## config.mk

```make
export PLATFORM = ihp-sg13g2
export DESIGN_NAME = dac_point_scheduler
export DESIGN_NICKNAME = d
export VERILOG_FILES = /design/src/rtl/dac_pkg.sv /design/src/rtl/point_fifo.sv /design/src/rtl/dac_point_scheduler.sv
export SDC_FILE = /design/constraint.sdc
export NUM_CORES = 1
export LEC_CHECK = 0
export ABC_AREA = 1
export BUFFER_PORTS_ARGS = -buffer_cell sg13g2_buf_2
export CAP_MARGIN = 30
export CORE_ASPECT_RATIO = 1.5
export CORE_MARGIN = 20
export CORE_UTILIZATION = 35
export DETAILED_ROUTE_END_ITERATION = 6
export SYNTH_ARGS = -nofsm -noshare
export SYNTH_HDL_FRONTEND = slang
export SYNTH_SLANG_ARGS = --single-unit
```

## constraint.sdc

```tcl
create_clock -name clk -period 4.61 [get_ports clk]
set_input_delay 1.1525 -clock clk [delete_from_list [all_inputs] [get_ports clk]]
set_output_delay 1.1525 -clock clk [all_outputs]
set_load 0.01 [all_outputs]
```

## src/rtl/dac_pkg.sv

```systemverilog
// Shared definitions for the DAC point scheduler: FSM state encoding,
// DAC word width, axis select values and the buffered point layout.
package dac_pkg;

  localparam int DAC_VALUE_W = 12;
  localparam int POINT_W     = 2 * DAC_VALUE_W;

  // Axis select as seen by the MCP4922 driver: X on channel B, Y on channel A.
  localparam logic DAC_AXIS_X = 1'b1;
  localparam logic DAC_AXIS_Y = 1'b0;

  typedef enum logic [2:0] {
    ST_IDLE,
    ST_X_SEND,
    ST_X_WAIT,
    ST_Y_SEND,
    ST_Y_WAIT,
    ST_DWELL
  } state_t;

  typedef struct packed {
    logic [DAC_VALUE_W-1:0] x;
    logic [DAC_VALUE_W-1:0] y;
  } point_t;

endpackage

```

## src/rtl/point_fifo.sv

```systemverilog
// Point FIFO: DEPTH entries of one (x,y) point each, synchronous push/pop,
// combinational head read, occupancy count, asynchronous active-high reset.
//   clk, reset        clock and async reset
//   push_i, push_data_i  write request and point; ignored when full
//   pop_i             read request; ignored when empty
//   head_o            oldest entry, valid whenever empty_o is low
//   fill_o            number of stored entries (0..DEPTH)
//   full_o, empty_o   occupancy flags
module point_fifo
  import dac_pkg::*;
#(
  parameter int DEPTH = 16
) (
  input  logic                   clk,
  input  logic                   reset,
  input  logic                   push_i,
  input  point_t                 push_data_i,
  input  logic                   pop_i,
  output point_t                 head_o,
  output logic [$clog2(DEPTH):0] fill_o,
  output logic                   full_o,
  output logic                   empty_o
);

  localparam int AW = $clog2(DEPTH);
  localparam logic [AW:0] FULL_CNT = (AW+1)'(DEPTH);

  point_t          mem_q [DEPTH];
  logic [AW-1:0]   wr_ptr_q;
  logic [AW-1:0]   rd_ptr_q;
  logic [AW:0]     fill_q;
  logic            push_ok;
  logic            pop_ok;

  assign full_o  = (fill_q == FULL_CNT);
  assign empty_o = (fill_q == '0);
  assign fill_o  = fill_q;
  assign head_o  = mem_q[rd_ptr_q];

  // A push is refused whenever full, even if a pop frees a slot this cycle.
  assign push_ok = push_i && !full_o;
  assign pop_ok  = pop_i && !empty_o;

  always_ff @(posedge clk) begin
    if (push_ok) begin
      mem_q[wr_ptr_q] <= push_data_i;
    end
  end

  // Pointers are AW bits wide, so DEPTH being a power of two gives free wrap.
  always_ff @(posedge clk or posedge reset) begin
    if (reset) begin
      wr_ptr_q <= '0;
      rd_ptr_q <= '0;
      fill_q   <= '0;
    end else begin
      if (push_ok) wr_ptr_q <= wr_ptr_q + AW'(1);
      if (pop_ok)  rd_ptr_q <= rd_ptr_q + AW'(1);
      unique case ({push_ok, pop_ok})
        2'b10:   fill_q <= fill_q + (AW+1)'(1);
        2'b01:   fill_q <= fill_q - (AW+1)'(1);
        default: fill_q <= fill_q;
      endcase
    end
  end

endmodule

```

## src/rtl/dac_point_scheduler.sv

```systemverilog
// DAC point scheduler: buffers (x,y) points and feeds them one axis at a time
// into the MCP4922 SPI driver, then holds each point for a dwell time.
//   clk, reset                      clock and async active-high reset
//   point_x/y, point_valid/ready    upstream point stream (valid/ready)
//   dwell                           extra hold cycles, sampled on DWELL entry
//   enable                          low: finish current point, then park in IDLE
//   underrun_clr                    clears the sticky underrun flag
//   dac_value, dac_axis, dac_strobe, dac_ready   driver handshake
//   fill, busy, underrun            status
//
// state   | meaning
// IDLE    | waiting for a point, enable and an idle driver
// X_SEND  | one-cycle strobe of the X value
// X_WAIT  | driver busy with X, wait for ready
// Y_SEND  | one-cycle strobe of the Y value
// Y_WAIT  | driver busy with Y, wait for ready
// DWELL   | hold the point for the sampled dwell count
module dac_point_scheduler
  import dac_pkg::*;
#(
  parameter int DEPTH       = 16,
  parameter int DWELL_W     = 16,
  parameter bit SKIP_SAME_X = 1'b1
) (
  input  logic                   clk,
  input  logic                   reset,
  input  logic [DAC_VALUE_W-1:0] point_x,
  input  logic [DAC_VALUE_W-1:0] point_y,
  input  logic                   point_valid,
  output logic                   point_ready,
  input  logic [DWELL_W-1:0]     dwell,
  input  logic                   enable,
  input  logic                   underrun_clr,
  output logic [DAC_VALUE_W-1:0] dac_value,
  output logic                   dac_axis,
  output logic                   dac_strobe,
  input  logic                   dac_ready,
  output logic [$clog2(DEPTH):0] fill,
  output logic                   busy,
  output logic                   underrun
);

  state_t                 state_q;
  point_t                 push_pt;
  point_t                 head;
  logic                   fifo_full;
  logic                   fifo_empty;
  logic                   pop;
  logic                   skip_x;
  logic [DAC_VALUE_W-1:0] cur_x_q;
  logic [DAC_VALUE_W-1:0] cur_y_q;
  logic [DAC_VALUE_W-1:0] last_x_q;
  logic                   last_x_vld_q;
  logic [DWELL_W-1:0]     dwell_cnt_q;
  logic                   strobe_q;
  logic                   axis_q;
  logic [DAC_VALUE_W-1:0] value_q;
  logic                   popped_q;
  logic                   popped_d;
  logic                   underrun_q;
  logic                   underrun_d;

  assign push_pt     = '{x: point_x, y: point_y};
  assign point_ready = !fifo_full;

  point_fifo #(.DEPTH(DEPTH)) u_fifo (
    .clk         (clk),
    .reset       (reset),
    .push_i      (point_valid),
    .push_data_i (push_pt),
    .pop_i       (pop),
    .head_o      (head),
    .fill_o      (fill),
    .full_o      (fifo_full),
    .empty_o     (fifo_empty)
  );

  // Popping only with the driver idle keeps the IDLE->SEND strobe legal.
  assign pop    = (state_q == ST_IDLE) && enable && !fifo_empty && dac_ready;
  assign skip_x = SKIP_SAME_X && last_x_vld_q && (head.x == last_x_q);

  // popped_q remembers that the stream has started, so an empty FIFO at
  // power-up or after a clear is not reported as an underrun.
  always_comb begin
    popped_d = popped_q;
    if (underrun_clr) popped_d = 1'b0;
    if (pop)          popped_d = 1'b1;

    underrun_d = underrun_q;
    if ((state_q == ST_IDLE) && enable && fifo_empty && popped_q) underrun_d = 1'b1;
    if (underrun_clr) underrun_d = 1'b0;
  end

  always_ff @(posedge clk or posedge reset) begin
    if (reset) begin
      state_q      <= ST_IDLE;
      cur_x_q      <= '0;
      cur_y_q      <= '0;
      last_x_q     <= '0;
      last_x_vld_q <= 1'b0;
      dwell_cnt_q  <= '0;
      strobe_q     <= 1'b0;
      axis_q       <= DAC_AXIS_Y;
      value_q      <= '0;
      popped_q     <= 1'b0;
      underrun_q   <= 1'b0;
    end else begin
      popped_q   <= popped_d;
      underrun_q <= underrun_d;
      unique case (state_q)
        ST_IDLE: begin
          if (pop) begin
            cur_x_q  <= head.x;
            cur_y_q  <= head.y;
            strobe_q <= 1'b1;
            if (skip_x) begin
              state_q <= ST_Y_SEND;
              axis_q  <= DAC_AXIS_Y;
              value_q <= head.y;
            end else begin
              state_q <= ST_X_SEND;
              axis_q  <= DAC_AXIS_X;
              value_q <= head.x;
            end
          end
        end
        ST_X_SEND: begin
          strobe_q     <= 1'b0;
          last_x_q     <= cur_x_q;
          last_x_vld_q <= 1'b1;
          state_q      <= ST_X_WAIT;
        end
        // The driver drops ready the cycle after a strobe, so ready seen
        // here always means the previous transfer has finished.
        ST_X_WAIT: begin
          if (dac_ready) begin
            strobe_q <= 1'b1;
            axis_q   <= DAC_AXIS_Y;
            value_q  <= cur_y_q;
            state_q  <= ST_Y_SEND;
          end
        end
        ST_Y_SEND: begin
          strobe_q <= 1'b0;
          state_q  <= ST_Y_WAIT;
        end
        ST_Y_WAIT: begin
          if (dac_ready) begin
            if (dwell == '0) begin
              state_q <= ST_IDLE;
            end else begin
              dwell_cnt_q <= dwell;
              state_q     <= ST_DWELL;
            end
          end
        end
        ST_DWELL: begin
          dwell_cnt_q <= dwell_cnt_q - DWELL_W'(1);
          if (dwell_cnt_q == DWELL_W'(1)) state_q <= ST_IDLE;
        end
        default: begin
          strobe_q <= 1'b0;
          state_q  <= ST_IDLE;
        end
      endcase
    end
  end

  assign dac_strobe = strobe_q;
  assign dac_axis   = axis_q;
  assign dac_value  = value_q;
  assign busy       = (state_q != ST_IDLE);
  assign underrun   = underrun_q;

endmodule

```

# Word-level counts from Yosys, hierarchy flattened
# Memory sizes are Yosys's and may differ from the RTL's.
# Cells that the tools add are included.
# Widths: inputs -> output; s select.
# op_classes
n_eq_ne	15
reduce_logical	25
bitwise	1
mux	28
add_sub_neg	5
# op_table
op	count
$mux 12	3
$mux 16	2
$pmux 16 s2	1
$pmux 12 s2	1
$pmux 3 s6	1
$eq 16x1->1 const B	1
$logic_not 16->1	1
$sub 16x1->16 const B	1
$mux 3	5
$eq 12x12->1	1
$mux 1	11
$pmux 5 s2	1
$reduce_bool 2->1	5
$reduce_and 3->1	3
$add 4x1->4 const B	2
$logic_and 1x1->1	8
$ne 2x2->1 const B	4
$eq 3x2->1 const B	2
$eq 3x3->1 const B	2
$add 5x1->5 const B	1
$eq 5x5->1 const B	1
$logic_not 5->1	1
$sub 5x1->5 const B	1
$reduce_and 4->1	1
13 further kinds	14
# word_totals
memories	1
in_bits	46
out_inout_bits	22
elab_cells	89
ff_bits	85
mem_bits_rw	384
# memory_table
memory	words	word_bits	read_ports	rd_ports_with_merged_regs	write_ports	line	rtl
u_fifo.mem_q	16	24	1	0	1	point_fifo.sv:28	point_t mem_q [DEPTH];

# Depth between registers and ports, before layout
# Gate-level depths: netlist (run 1).
# depth
depth_word	7
depth_mapped	20
mapped_depth_nobuf	18

# Hierarchy
# Synthesis (run 1) repeated with hierarchy kept, for this count alone.
# hier_totals
cells_unflattened	2499
area_unflattened_um2	40599.2
# modules_own_cells
module	seq_area_each_um2	instances	cells_per_inst	area_per_inst_um2
point_fifo	19448.6	1	2033	33661.1
dac_point_scheduler	3527.2	1	466	6938.1

# Worst setup path after synthesis (run 1)
# No wires, ideal clock.
# synth_timing
path_type	input port to flip-flop
start	in dac_ready
end	reg u_fifo.fill_q[4] (netlist: u_fifo.fill_o[4])
path_stages	12
setup_slack_ps	2381
arrival_time_ps	2105
path_buffers	2
path_cell_list	inv_1 > nor3_2 > buf_8 > nand2_2 > buf_4 > xnor2_1 > nand2_2 > o21ai_1 > nand2_2 > a21oi_1 > nand2b_2 > xnor2_1
# synth_via
elab_chain_cells	4
# synth_lines
item	line	rtl
start: declaration	dac_point_scheduler.sv:37	input logic dac_ready,
$logic_and 1x1->1 *	dac_point_scheduler.sv:79	assign pop = (state_q == ST_IDLE) && enable && !fifo_empty && dac_ready;
$logic_and 1x1->1 *	point_fifo.sv:42	assign pop_ok = pop_i && !empty_o;
$eq 2x1->1 / $eq 2x2->1 (equally long branches)	point_fifo.sv:59	unique case ({push_ok, pop_ok})
$pmux 5 s2 / $reduce_bool 2->1 (equally long branches)	-	
end signal: assignment	point_fifo.sv:60	2'b10: fill_q <= fill_q + (AW+1)'(1);
end signal: assignment	point_fifo.sv:61	2'b01: fill_q <= fill_q - (AW+1)'(1);
end signal: assignment	point_fifo.sv:62	default: fill_q <= fill_q;
end: declaration	point_fifo.sv:31	logic [AW:0] fill_q;
# Mark *: on every way between the ends. The rest lies on a longest branch, timed or not.
# A chain may end at the register's enable or synchronous reset.

# Worst setup path in the final report (run 1)
# layout_timing
start	reg u_fifo.rd_ptr_q[0]
end	reg state_q[1]
# layout_via
elab_chain_cells	6
# layout_lines
item	line	rtl
start: declaration	point_fifo.sv:30	logic [AW-1:0] rd_ptr_q;
start signal: assignment	point_fifo.sv:58	if (pop_ok) rd_ptr_q <= rd_ptr_q + AW'(1);
$mem_v2 16x24	-	
$eq 12x12->1	dac_point_scheduler.sv:80	assign skip_x = SKIP_SAME_X && last_x_vld_q && (head.x == last_x_q);
$logic_and 1x1->1	dac_point_scheduler.sv:80	
$mux 2	dac_point_scheduler.sv:116	if (skip_x) begin
$mux 3	dac_point_scheduler.sv:112	if (pop) begin
$pmux 3 s6	dac_point_scheduler.sv:110	unique case (state_q)
end signal: assignment	dac_point_scheduler.sv:117	state_q <= ST_Y_SEND;
end signal: assignment	dac_point_scheduler.sv:121	state_q <= ST_X_SEND;
end signal: assignment	dac_point_scheduler.sv:131	state_q <= ST_X_WAIT;
end: declaration	dac_point_scheduler.sv:43	state_t state_q;
# Every way passes these cells. The select of a mux whose other input is x is not followed.

==> metrics, run 1 <==
Reg clk slew, reported paths=0.03 ns; max capacitance violation total=0; normalized max-slew margin=82.30%; Worst Hold Slack=0.2832 ns; TNS Setup=0 ns; leading register cell type out of synthesis=sg13g2_dfrbpq_1; transition at the pin with the smallest max-transition slack=0.4439 ns; drt drc=0; critical path class=reg -> reg; count of pins on the block boundary=68; capture point of the critical path=state_q[1]$_DFFE_PP0P_; DR iter-0 viols=1187; violated checks=fanout limit; post-cts sizing count=0; CTS tree=built; post-layout instance count excluding filler cells=3250; Global Route Usage Sum=7.952%; Gate Count Post-Synth=2634; vias after detailed routing=19.48k; Post-DRT Antenna Nets=0; Worst VDD drop=0.01817 V; Startpoint Class=register; first-pass GRT wire length=137.8 mm; largest fanout on the critical path=8; setup slack after layout=1.686 ns; Post-Route WL=91.63 mm; Tapcell Cnt=0; layout cell share with drive strength beyond 1=7.077%; count of hold buffers inserted by post-cts repair=0; cell at the root of the clock tree=sg13g2_buf_16; cts bufs inserted=76; post-CTS setup buffer count=0; core footprint=118200 µm²; dominant cells by area after synthesis=sg13g2_dfrbpq_1 55%, sg13g2_nand2_1 9.3%, sg13g2_o21ai_1 8.8%, sg13g2_nand3_1 4.5%, sg13g2_a21oi_1 3.8%; Worst-Skew Late Latency=0.33 ns; Final GP Congestion=0.4680; number of global-route vias before repair=19.14k; IO buf count=67; number of buffers on the longest clock path=3; max-slew violations=0; row count=111; pin count of the biggest net entering global routing=17; Yosys cell types=36; clock sink total=469; length in cells of the worst reg-to-reg path=20; initial antenna violation count=0; area share of the largest cell type after synthesis=54.95%; number of cells after detailed placement=3168; final count of negative-setup-slack endpoints=0; grt ovf=0; area taken by multi-input logic gates=15680 µm²; height of the die=463.3 µm; number of warnings printed during yosys synthesis=1; worst setup path startpoint=u_fifo.rd_ptr_q[0]$_DFFE_PP0P_; number of levels the H-tree was split into=4; minimum period implied by the final worst setup slack=2.924 ns; Avg Inst Size Synth=15.87 µm²; detailed-routing iteration count for the pre-antenna-repair pass=4; Post-Syn Area=41810 µm²; number of inserted diodes=0; Initial Util=35.37%; area growth from synthesis to layout=16.49%; run status=finished with violations; leakage power summed over all cells=4590 nW; fillers=7335; worst min-delay path category=reg -> reg; Hold Fails Final Rpt=0; startpoint of the worst register-to-register path=u_fifo.rd_ptr_q[0]$_DFFE_PP0P_; cell with the most instances after synthesis=sg13g2_nand2_1; pins over their fanout limit=1; endpoint kind of the worst setup timing path=register; top cells by instance count after synthesis=533 x sg13g2_nand2_1, 469 x sg13g2_dfrbpq_1, 407 x sg13g2_o21ai_1; Die Area=149300 µm²; area used by sequential logic in the layout=22980 µm²; post-layout net count=3292; Yosys top cell by area=sg13g2_dfrbpq_1; routed length per placed instance=28.19 µm; number of synthesized register bits=469; P per Cell Area=352.5 nW/µm²; Clock Skews=0.01300 ns; Final period util=63.42%; final HPWL from detailed placement=70.37 mm; die extent in x=322.2 µm; sequential fraction of the synthesis area=54.95%; worst endpoint required time=4.80 ns; dpl ws=1.693 ns; RR Endpoint=state_q[1]$_DFFE_PP0P_; setup repair after global routing missed its margin=false; register-to-register setup slack=1.69 ns; number of vias per cell after detailed routing=5.994; maximum operating frequency=0.3420 GHz; Worst Path Arrival=3.12 ns
routing by layer:
metal / track usage, % / wire length, µm
Metal5: 0 / 10
Metal4: 0.2397 / 4132
Metal3: 11.33 / 36450
Metal2: 21.20 / 51040
critical path: stages, from the launching register on:
cell             delay [ns]
sg13g2_dfrbpq_1        0.24
sg13g2_buf_1           0.25
sg13g2_buf_1           0.26
sg13g2_buf_1           0.24
sg13g2_buf_1           0.17
sg13g2_buf_1           0.19
sg13g2_a21oi_1         0.13
sg13g2_nand2_1         0.05
sg13g2_nand3_1         0.10
sg13g2_nand3_1         0.09
sg13g2_nand2_1         0.09
sg13g2_nand2_1         0.05
sg13g2_nand2_1         0.12
sg13g2_nor2_1          0.09
sg13g2_nand2_1         0.08
sg13g2_nor2_2          0.10
sg13g2_nand2_2         0.12
sg13g2_buf_1           0.21
sg13g2_nand2_1         0.10
sg13g2_nand2_1         0.06
sg13g2_a22oi_1         0.06
worst min-delay path by stage:
| stage | startpoint | endpoint | slack [ns] | cells after the start |
|---|---|---|---|---|
| 2_1_floorplan | u_fifo.mem_q[0][0]$_DFFE_PP_ | u_fifo.mem_q[0][0]$_DFFE_PP_ | 0.27 | 2 |
| 3_3_place_gp | u_fifo.mem_q[0][16]$_DFFE_PP_ | u_fifo.mem_q[0][16]$_DFFE_PP_ | 0.28 | 2 |
| 3_5_place_dp | u_fifo.mem_q[4][23]$_DFFE_PP_ | u_fifo.mem_q[4][23]$_DFFE_PP_ | 0.28 | 2 |
| 4_1_cts | u_fifo.mem_q[12][22]$_DFFE_PP_ | u_fifo.mem_q[12][22]$_DFFE_PP_ | 0.29 | 2 |
| 5_1_grt | u_fifo.mem_q[1][21]$_DFFE_PP_ | u_fifo.mem_q[1][21]$_DFFE_PP_ | 0.30 | 2 |
| 6_report | u_fifo.mem_q[8][22]$_DFFE_PP_ | u_fifo.mem_q[8][22]$_DFFE_PP_ | 0.28 | 2 |
power by group:
part	internal [W]	switching (W)
combinational	0.00168	0.00296
sequential	0.00803	0.000644
clock	0.00257	0.00128
total	0.0123	0.00489
cell type report:
class / instances / area share [%]
Clock buffer: 82 / 7.591
Inverter: 141 / 1.747
Timing Repair Buffer: 357 / 5.576
Multi-Input combinational cell: 1817 / 32.20
Sequential cell: 469 / 47.17
Tie cell: 384 / 5.721
logic make-up after synthesis:
kind of cell    count (synthesis)  synth area share (%)
mux                             6                0.2604
flops                         469                 54.95
simple gates                 1164                 22.68
other cells                     1               0.01736
xor+xnor                       13                0.4513
buf+inv                       347                 7.529
compound gates                634                 14.12
registers in the layout, indices dropped and copies added (netlist names), 3 cells and up:
name	count
u_fifo.mem_q	384
dwell_cnt_q	16
cur_x_q	12
cur_y_q	12
dac_value	12
last_x_q	12
u_fifo.fill_o	5
u_fifo.rd_ptr_q	4
u_fifo.wr_ptr_q	4
state_q	3
metrics by stage:
| stage | instance area, µm² | power (W) | util (%) |
|---|---|---|---|
| floorplan | 44590 | 0.01201 | - |
| global placement | 45010 | 0.01326 | 38.08 |
| detailed placement | 45010 | 0.01335 | 38.08 |
| CTS | 48710 | 0.01721 | 41.20 |
| global route | 48710 | 0.01808 | 41.20 |
| finish | 48710 | 0.01717 | 41.20 |
placed cells by master (no fill, tap or decap), drive strengths merged:
cell type,Yosys,layout
nor4,6,6
nand2,564,564
inv,141,141
nand2b,143,143
mux2,6,6
nand3,207,207
buf,206,439
tiehi,1,384
nor2,181,181
xor2,2,2
a221oi,11,11
nor3,26,26
xnor2,11,11
dfrbpq,469,469
nor2b,33,33
nand3b,1,1
a21o,2,2
nand4,2,2
o21ai,407,407
and2,1,1
a22oi,35,35
a21oi,179,179
(Power assumes the default switching activity.)
==> run 2, diff against run 1 <==
clock period = 2.6 ns   (was 4.61 ns; I/O delays follow)
==> run 2 against run 1 <==
  * The run still ends with fanout limit unresolved
  * Die area unchanged
  * Worst hold slack hardly changed
  * Cell area is 1.0% higher
  * Via count grew 1.4%
  * Wire length is 0.15% lower
  * Sequential power increased by 77%
  * Register-to-register slack got worse by 1.5 ns
  * Utilization rose by 0.43 points
  * First-iteration DRC count down 9.7%
  * Combinational power rose by 80%
  * Critical endpoint unchanged
  * Largest cell class unchanged
==> metrics, run 2 (same netlist as run 1, synthesis figures left out) <==
run status=finished with violations (unchanged); Tapcell Cnt=0 (unchanged); Die Area=149300 µm² (unchanged); Startpoint Class=register (unchanged); endpoint kind of the worst setup timing path=register (unchanged); registers with the highest flip-flop counts=u_fifo.mem_q (384), dwell_cnt_q (16) (unchanged); number of levels the H-tree was split into=4 (unchanged); max capacitance violation total=0 (unchanged); Final period util=93.40% (was 63.42%); vias after detailed routing=19.74k (was 19.48k); pins over their fanout limit=1 (unchanged); violated checks=fanout limit (unchanged); final count of negative-setup-slack endpoints=0 (unchanged); WL Metal2=51.43 mm (was 51.04 mm); initial antenna violation count=2 (was 0); critical path class=reg -> reg (unchanged); cell at the root of the clock tree=sg13g2_buf_16 (unchanged); Post-DRT Antenna Nets=0 (unchanged); cell class contributing the biggest share of worst-path delay=simple AND/OR/NAND/NOR gates (was buffers and inverters); drt drc=0 (unchanged); commonest non-fill, non-tap cell in the layout=sg13g2_nand2_1 (unchanged); CTS tree=built (unchanged); detailed-routing iteration count for the pre-antenna-repair pass=5 (was 4); area taken by multi-input logic gates=15680 µm² (unchanged); Metal3 wire length=36.21 mm (was 36.45 mm); worst min-delay path category=reg -> reg (unchanged); Global Route Usage Sum=7.971% (was 7.952%); number of inserted diodes=0 (unchanged); max-slew violations=0 (unchanged); normalized max-slew margin=83.45% (was 82.30%); row count=111 (unchanged); total length of routed Metal4 wires=3.836 mm (was 4.132 mm); DR iter-0 viols=1072 (was 1187); fillers=7364 (was 7335); Worst Path Arrival=2.62 ns (was 3.12 ns); largest fanout on the critical path=8 (unchanged); die extent in x=322.2 µm (unchanged); maximum operating frequency=0.4118 GHz (was 0.3420 GHz); post-layout net count=3340 (was 3292); setup repair after global routing missed its margin=false (unchanged); delay of the slowest cell on the worst path=0.29 ns (was 0.26 ns); number of vias per cell after detailed routing=5.987 (was 5.994); IO buf count=67 (unchanged); cts bufs inserted=76 (unchanged); count of pins on the block boundary=68 (unchanged); transition at the pin with the smallest max-transition slack=0.4149 ns (was 0.4439 ns); flip-flop count of the largest register, all copies and words added=384 (unchanged); leakage power summed over all cells=4555 nW (was 4590 nW); Top cell by count, worst path=sg13g2_nand2_1 (unchanged); Worst VDD drop=0.01298 V (was 0.01817 V); register with the highest flop count=u_fifo.mem_q (unchanged); Critical Path, Cell by Cell=inv_8, buf_8, buf_2, buf_1, buf_2, nand2b_1, nand3_1, nand3_1, nand2_1, nand2_1, nand2b_1, nand2_1, nor2_2, nand2_1, nor2_2, nand2_2, buf_1, nand2_1, nand2_1, a22oi_1 (was buf_1, buf_1, buf_1, buf_1, buf_1, a21oi_1, nand2_1, nand3_1, nand3_1, nand2_1, nand2_1, nand2_1, nor2_1, nand2_1, nor2_2, nand2_2, buf_1, nand2_1, nand2_1, a22oi_1); worst endpoint required time=2.79 ns (was 4.80 ns); Hold Fails Final Rpt=0 (unchanged); Worst-Skew Late Latency=0.32 ns (was 0.33 ns); area growth from synthesis to layout=17.70% (was 16.49%); number of global-route vias before repair=19.41k (was 19.14k); P per Cell Area=620.9 nW/µm² (was 352.5 nW/µm²); routed length per placed instance=27.74 µm (was 28.19 µm); total power consumption of the routed design=0.03055 W (was 0.01717 W); Reg clk slew, reported paths=0.03 ns (about the same); first-pass GRT wire length=137.8 mm (about the same); Buf/Inv on CP=6 (unchanged); TNS Setup=0 ns (unchanged); minimum period implied by the final worst setup slack=2.428 ns (was 2.924 ns); post-CTS setup buffer count=0 (unchanged); grt ovf=0 (unchanged); pin count of the biggest net entering global routing=17 (unchanged); layout cell share with drive strength beyond 1=8.065% (was 7.077%); final HPWL from detailed placement=70.53 mm (was 70.37 mm); clock sink total=469 (unchanged); Post-Route WL=91.49 mm (was 91.63 mm); master of the slowest instance on the critical path=sg13g2_dfrbpq_1 (was sg13g2_buf_1); area used by sequential logic in the layout=22980 µm² (about the same); count of hold buffers inserted by post-cts repair=0 (unchanged); leading cell types in the layout, fill and taps excluded=533 x sg13g2_nand2_1, 468 x sg13g2_dfrbpq_1, 407 x sg13g2_o21ai_1 (was 533 x sg13g2_nand2_1, 469 x sg13g2_dfrbpq_1, 407 x sg13g2_o21ai_1); Final GP Congestion=0.4630 (was 0.4680); core footprint=118200 µm² (unchanged); Clock Skews=0.005619 ns (was 0.01300 ns); number of buffers on the longest clock path=3 (unchanged); height of the die=463.3 µm (unchanged); Initial Util=35.37% (unchanged)
-- run 2: final cells by class --
type                    count  area share [%]
repair buffers            405           6.537
multi-input cells        1817           31.87
tie cells                 384           5.663
clock buffers              82           7.514
inverters                 141           1.729
flip-flops and latches    469           46.69
-- run 2: worst paths after layout --
kind	slack [ns]	endpoint	startpoint	depth (start not counted)
setup / recovery	0.17	state_q[1]$_DFFE_PP0P_	u_fifo.rd_ptr_q[0]$_DFFE_PP0P_	20
hold / removal	0.28	u_fifo.mem_q[8][6]$_DFFE_PP_	u_fifo.mem_q[8][6]$_DFFE_PP_	2
setup reg to reg	0.17	state_q[1]$_DFFE_PP0P_	u_fifo.rd_ptr_q[0]$_DFFE_PP0P_	20
hold reg to reg	0.28	u_fifo.mem_q[8][6]$_DFFE_PP_	u_fifo.mem_q[8][6]$_DFFE_PP_	2
max in group asynchronous	1.30	cur_y_q[3]$_DFFE_PP0P_	reset	4
min in group asynchronous	0.72	last_x_q[2]$_DFFE_PP0P_	reset	2
-- run 2: worst register-to-register path, delay by kind of cell, from the launching register on --
family,cells,stage delay (ns)
AOI/OAI and AO/OA,1,0.07
and+or+nand+nor,13,1.08
DFF,1,0.29
buffers and inverters,6,0.87
-- run 2: power by group --
group,internal [W],switching (W),total (W)
Clock,0.00455,0.00226,0.00681
Combinational,0.00308,0.00525,0.00833
Sequential,0.0142,0.00117,0.0154
Total,0.0219,0.00867,0.0306
-- run 2: repair_timing --
item / 4_1_cts / 5_1_grt
setup endpoints to repair: 0 / 11
endpoints found under the hold margin: 0 / 0
gates resized for setup: 0 / 4
-- run 2: per-stage QoR --
stage | setup WS (ns) | utilization, % | hold WS [ns] | area [µm²] | cells
floorplan | 0.2708 | - | 0.2657 | 44590 | 3017
global placement | 0.2404 | 38.49 | 0.2751 | 45500 | 3215
detailed placement | 0.08171 | 38.49 | 0.2788 | 45510 | 3216
CTS | 0.07942 | 41.62 | 0.2863 | 49210 | 3298
global route | 0.001936 | 41.63 | 0.2969 | 49210 | 3298
finish | 0.1716 | 41.63 | 0.2831 | 49210 | 3298
-- run 2: routing by layer --
layer,part of all wire [%],global-route usage (%),vias to the layer above
Metal1,-,-,10016
Metal2,56,21.27,9230
Metal3,40,11.46,494
Metal4,4.2,0.08742,4
Metal5,0.019,0,-
==> run 3, diff against run 2 <==
--- a/config.mk
+++ b/config.mk
@@ -14,2 +14,3 @@
 export DETAILED_ROUTE_END_ITERATION = 6
+export PLACE_DENSITY = 0.49
 export SYNTH_ARGS = -nofsm -noshare
==> constraint.sdc (replaced) <==
create_clock -name clk -period 2.6 [get_ports clk]
set_input_delay 0.52 -clock clk [delete_from_list [all_inputs] [get_ports clk]]
set_output_delay 0.52 -clock clk [all_outputs]
set_load 0.01 [all_outputs]
==> run 3 against run 2 <==
  * The flow still finishes with violations (fanout limit)
  * Clock skew up 0.016 ns
  * Clock power up 0.6%
  * Wire length up 12%
  * Clock-buffer cell count unchanged
  * Cell area down 0.15%
  * Non-clock buffer count down 12
  * Die area unchanged
  * Critical endpoint is now dac_value[10]$_DFFE_PP0P_
  * Largest cell class unchanged
==> metrics, run 3 (same netlist as run 1, synthesis figures left out) <==
run status=finished with violations (unchanged); violated checks=fanout limit (unchanged); final core utilization=41.56% (was 41.63%); Startpoint Class=register (unchanged); clock network power share=22.1% (was 22.3%); Hold Fails Final Rpt=0 (unchanged); number of vias per cell after detailed routing=5.975 (was 5.987); endpoint kind of the worst setup timing path=register (unchanged); flip-flop count of the largest register, all copies and words added=384 (unchanged); registers with the highest flip-flop counts=u_fifo.mem_q (384), dwell_cnt_q (16) (unchanged); fillers=7474 (was 7364); post-layout net count=3328 (was 3340); total internal power=0.02188 W (about the same); number of buffers on the longest clock path=3 (unchanged); length in cells of the worst reg-to-reg path=13 (was 20); clock sink total=469 (unchanged); first-pass GRT wire length=149.8 mm (was 137.8 mm); count of pins on the block boundary=68 (unchanged); pins over their fanout limit=1 (unchanged); detailed-routing iteration count for the pre-antenna-repair pass=5 (unchanged); transition at the pin with the smallest max-transition slack=0.5281 ns (was 0.4149 ns); area used by sequential logic in the layout=22980 µm² (unchanged); design area=49140 µm² (was 49210 µm²); minimum period implied by the final worst setup slack=2.406 ns (was 2.428 ns); Switch Pwr=0.009095 W (was 0.008674 W); Global Route Usage Sum=8.926% (was 7.971%); drt drc=0 (unchanged); commonest non-fill, non-tap cell in the layout=sg13g2_nand2_1 (unchanged); normalized max-slew margin=78.94% (was 83.45%); CTS tree=built (unchanged); Die Area=149300 µm² (unchanged); height of the die=463.3 µm (unchanged); capture point of the critical path=dac_value[10]$_DFFE_PP0P_ (was state_q[1]$_DFFE_PP0P_); routed length per placed instance=31.21 µm (was 27.74 µm); Post-DRT Antenna Nets=0 (unchanged); Worst-Skew Late Latency=0.33 ns (was 0.32 ns); leakage power summed over all cells=4538 nW (was 4555 nW); Worst Path Arrival=2.61 ns (was 2.62 ns); largest fanout on the critical path=8 (unchanged); vias after detailed routing=19.64k (was 19.74k); post-layout instance count excluding filler cells=3286 (was 3298); layout cell share with drive strength beyond 1=8.186% (was 8.065%); Reg clk slew, reported paths=0.03 ns (about the same); maximum operating frequency=0.4156 GHz (was 0.4118 GHz); Gate power share=27.6% (was 27.3%); worst hold path depth=2 (unchanged); register-to-register setup slack=0.19 ns (was 0.17 ns); Tapcell Cnt=0 (unchanged); critical path class=reg -> reg (unchanged); number of cells after detailed placement=3204 (was 3216); leading cell types in the layout, fill and taps excluded=533 x sg13g2_nand2_1, 468 x sg13g2_dfrbpq_1, 407 x sg13g2_o21ai_1 (unchanged); power share of the sequential group=50.2% (was 50.4%); Final period util=92.54% (was 93.40%); grt ovf=0 (unchanged); number of levels the H-tree was split into=4 (unchanged); setup repair after global routing missed its margin=false (unchanged); post-CTS setup buffer count=0 (unchanged); cell at the root of the clock tree=sg13g2_buf_16 (unchanged); final HPWL from detailed placement=80.10 mm (was 70.53 mm); final count of negative-setup-slack endpoints=0 (unchanged); Clock Skews=0.02166 ns (was 0.005619 ns); initial antenna violation count=1 (was 2); P per Cell Area=630.4 nW/µm² (was 620.9 nW/µm²); area growth from synthesis to layout=17.51% (was 17.70%); cts bufs inserted=76 (unchanged); Final GP Congestion=0.4880 (was 0.4630); worst min-delay path category=reg -> reg (unchanged); DR iter-0 viols=1120 (was 1072); IO buf count=67 (unchanged); total power consumption of the routed design=0.03098 W (was 0.03055 W); DP Area=45430 µm² (was 45510 µm²); register with the highest flop count=u_fifo.mem_q (unchanged); post-cts sizing count=0 (unchanged); row count=111 (unchanged); RR Endpoint=dac_value[10]$_DFFE_PP0P_ (was state_q[1]$_DFFE_PP0P_); Initial Util=35.37% (unchanged); TNS Setup=0 ns (unchanged); worst endpoint required time=2.80 ns (was 2.79 ns); count of hold buffers inserted by post-cts repair=0 (unchanged); area taken by multi-input logic gates=15680 µm² (unchanged); max-slew violations=0 (unchanged); Worst VDD drop=0.01334 V (was 0.01298 V); core footprint=118200 µm² (unchanged); worst setup path startpoint=u_fifo.rd_ptr_q[1]$_DFFE_PP0P_ (was u_fifo.rd_ptr_q[0]$_DFFE_PP0P_); startpoint of the worst register-to-register path=u_fifo.rd_ptr_q[1]$_DFFE_PP0P_ (was u_fifo.rd_ptr_q[0]$_DFFE_PP0P_); number of inserted diodes=0 (unchanged); max capacitance violation total=0 (unchanged); pin count of the biggest net entering global routing=17 (unchanged); die extent in x=322.2 µm (unchanged); Post-Route WL=102.6 mm (was 91.49 mm); fraction of power spent switching nets=29.36% (was 28.39%); number of global-route vias before repair=19.43k (was 19.41k)
[run 3: cell count changes in the layout (fill, tap and decap cells not counted)]
cell,previous run,this run
sg13g2_buf_2,91,93
sg13g2_buf_1,301,286
sg13g2_buf_4,11,12
[run 3: critical path: stages, from the launching register on]
cell and delay, ns:
sg13g2_dfrbpq_1 0.34, sg13g2_inv_8 0.08, sg13g2_nor2_2 0.15, sg13g2_buf_2 0.21, sg13g2_buf_1 0.22, sg13g2_buf_1 0.29, sg13g2_a22oi_1 0.14, sg13g2_a21oi_1 0.10
sg13g2_o21ai_1 0.10, sg13g2_o21ai_1 0.18, sg13g2_inv_1 0.18, sg13g2_nand3_1 0.09, sg13g2_nand3_1 0.10, sg13g2_a21oi_1 0.09
[run 3: worst min-delay path by stage]
stage,startpoint,endpoint,slack [ns]
final,u_fifo.mem_q[13][11]$_DFFE_PP_,u_fifo.mem_q[13][11]$_DFFE_PP_,0.29
after global routing,underrun_clr,underrun$_DFFE_PP0P_,0.17
after CTS,underrun_clr,underrun$_DFFE_PP0P_,0.21
after detailed placement,u_fifo.mem_q[9][10]$_DFFE_PP_,u_fifo.mem_q[9][10]$_DFFE_PP_,0.28
after global placement,u_fifo.mem_q[9][10]$_DFFE_PP_,u_fifo.mem_q[9][10]$_DFFE_PP_,0.27
after floorplan,u_fifo.mem_q[0][0]$_DFFE_PP_,u_fifo.mem_q[0][0]$_DFFE_PP_,0.27
[run 3: power groups by stage]
stage | Sequential [W] | Combinational [W] | Clock, W
detailed placement | 0.0156 | 0.00854 | 0
global route | 0.0158 | 0.00963 | 0.00719
global placement | 0.0156 | 0.00845 | 0
CTS | 0.0156 | 0.00857 | 0.00692
finish | 0.0156 | 0.00856 | 0.00685
floorplan | 0.0151 | 0.00625 | 0
[run 3: per-layer routing]
metal | routed length [µm] | track usage [%]
Metal5 | 36 | 0
Metal4 | 3978 | 0.3158
Metal3 | 41010 | 12.93
Metal2 | 57540 | 23.48
[run 3: layout make-up]
class                      instances  share of cell area [%]
multi-input combinational       1817                   31.92
sequential                       469                   46.76
clock buffer                      82                   7.525
inverter                         141                   1.732
tie                              384                   5.672
timing repair buffer             393                   6.392
[run 3: metrics by stage]
step | setup slack, ns | hold slack [ns]
after floorplan | 0.4008 | 0.2657
after global placement | 0.2257 | 0.2749
after detailed placement | 0.1590 | 0.2790
after CTS | 0.1162 | 0.2116
after global routing | 0.007239 | 0.1690
final | 0.1941 | 0.2850
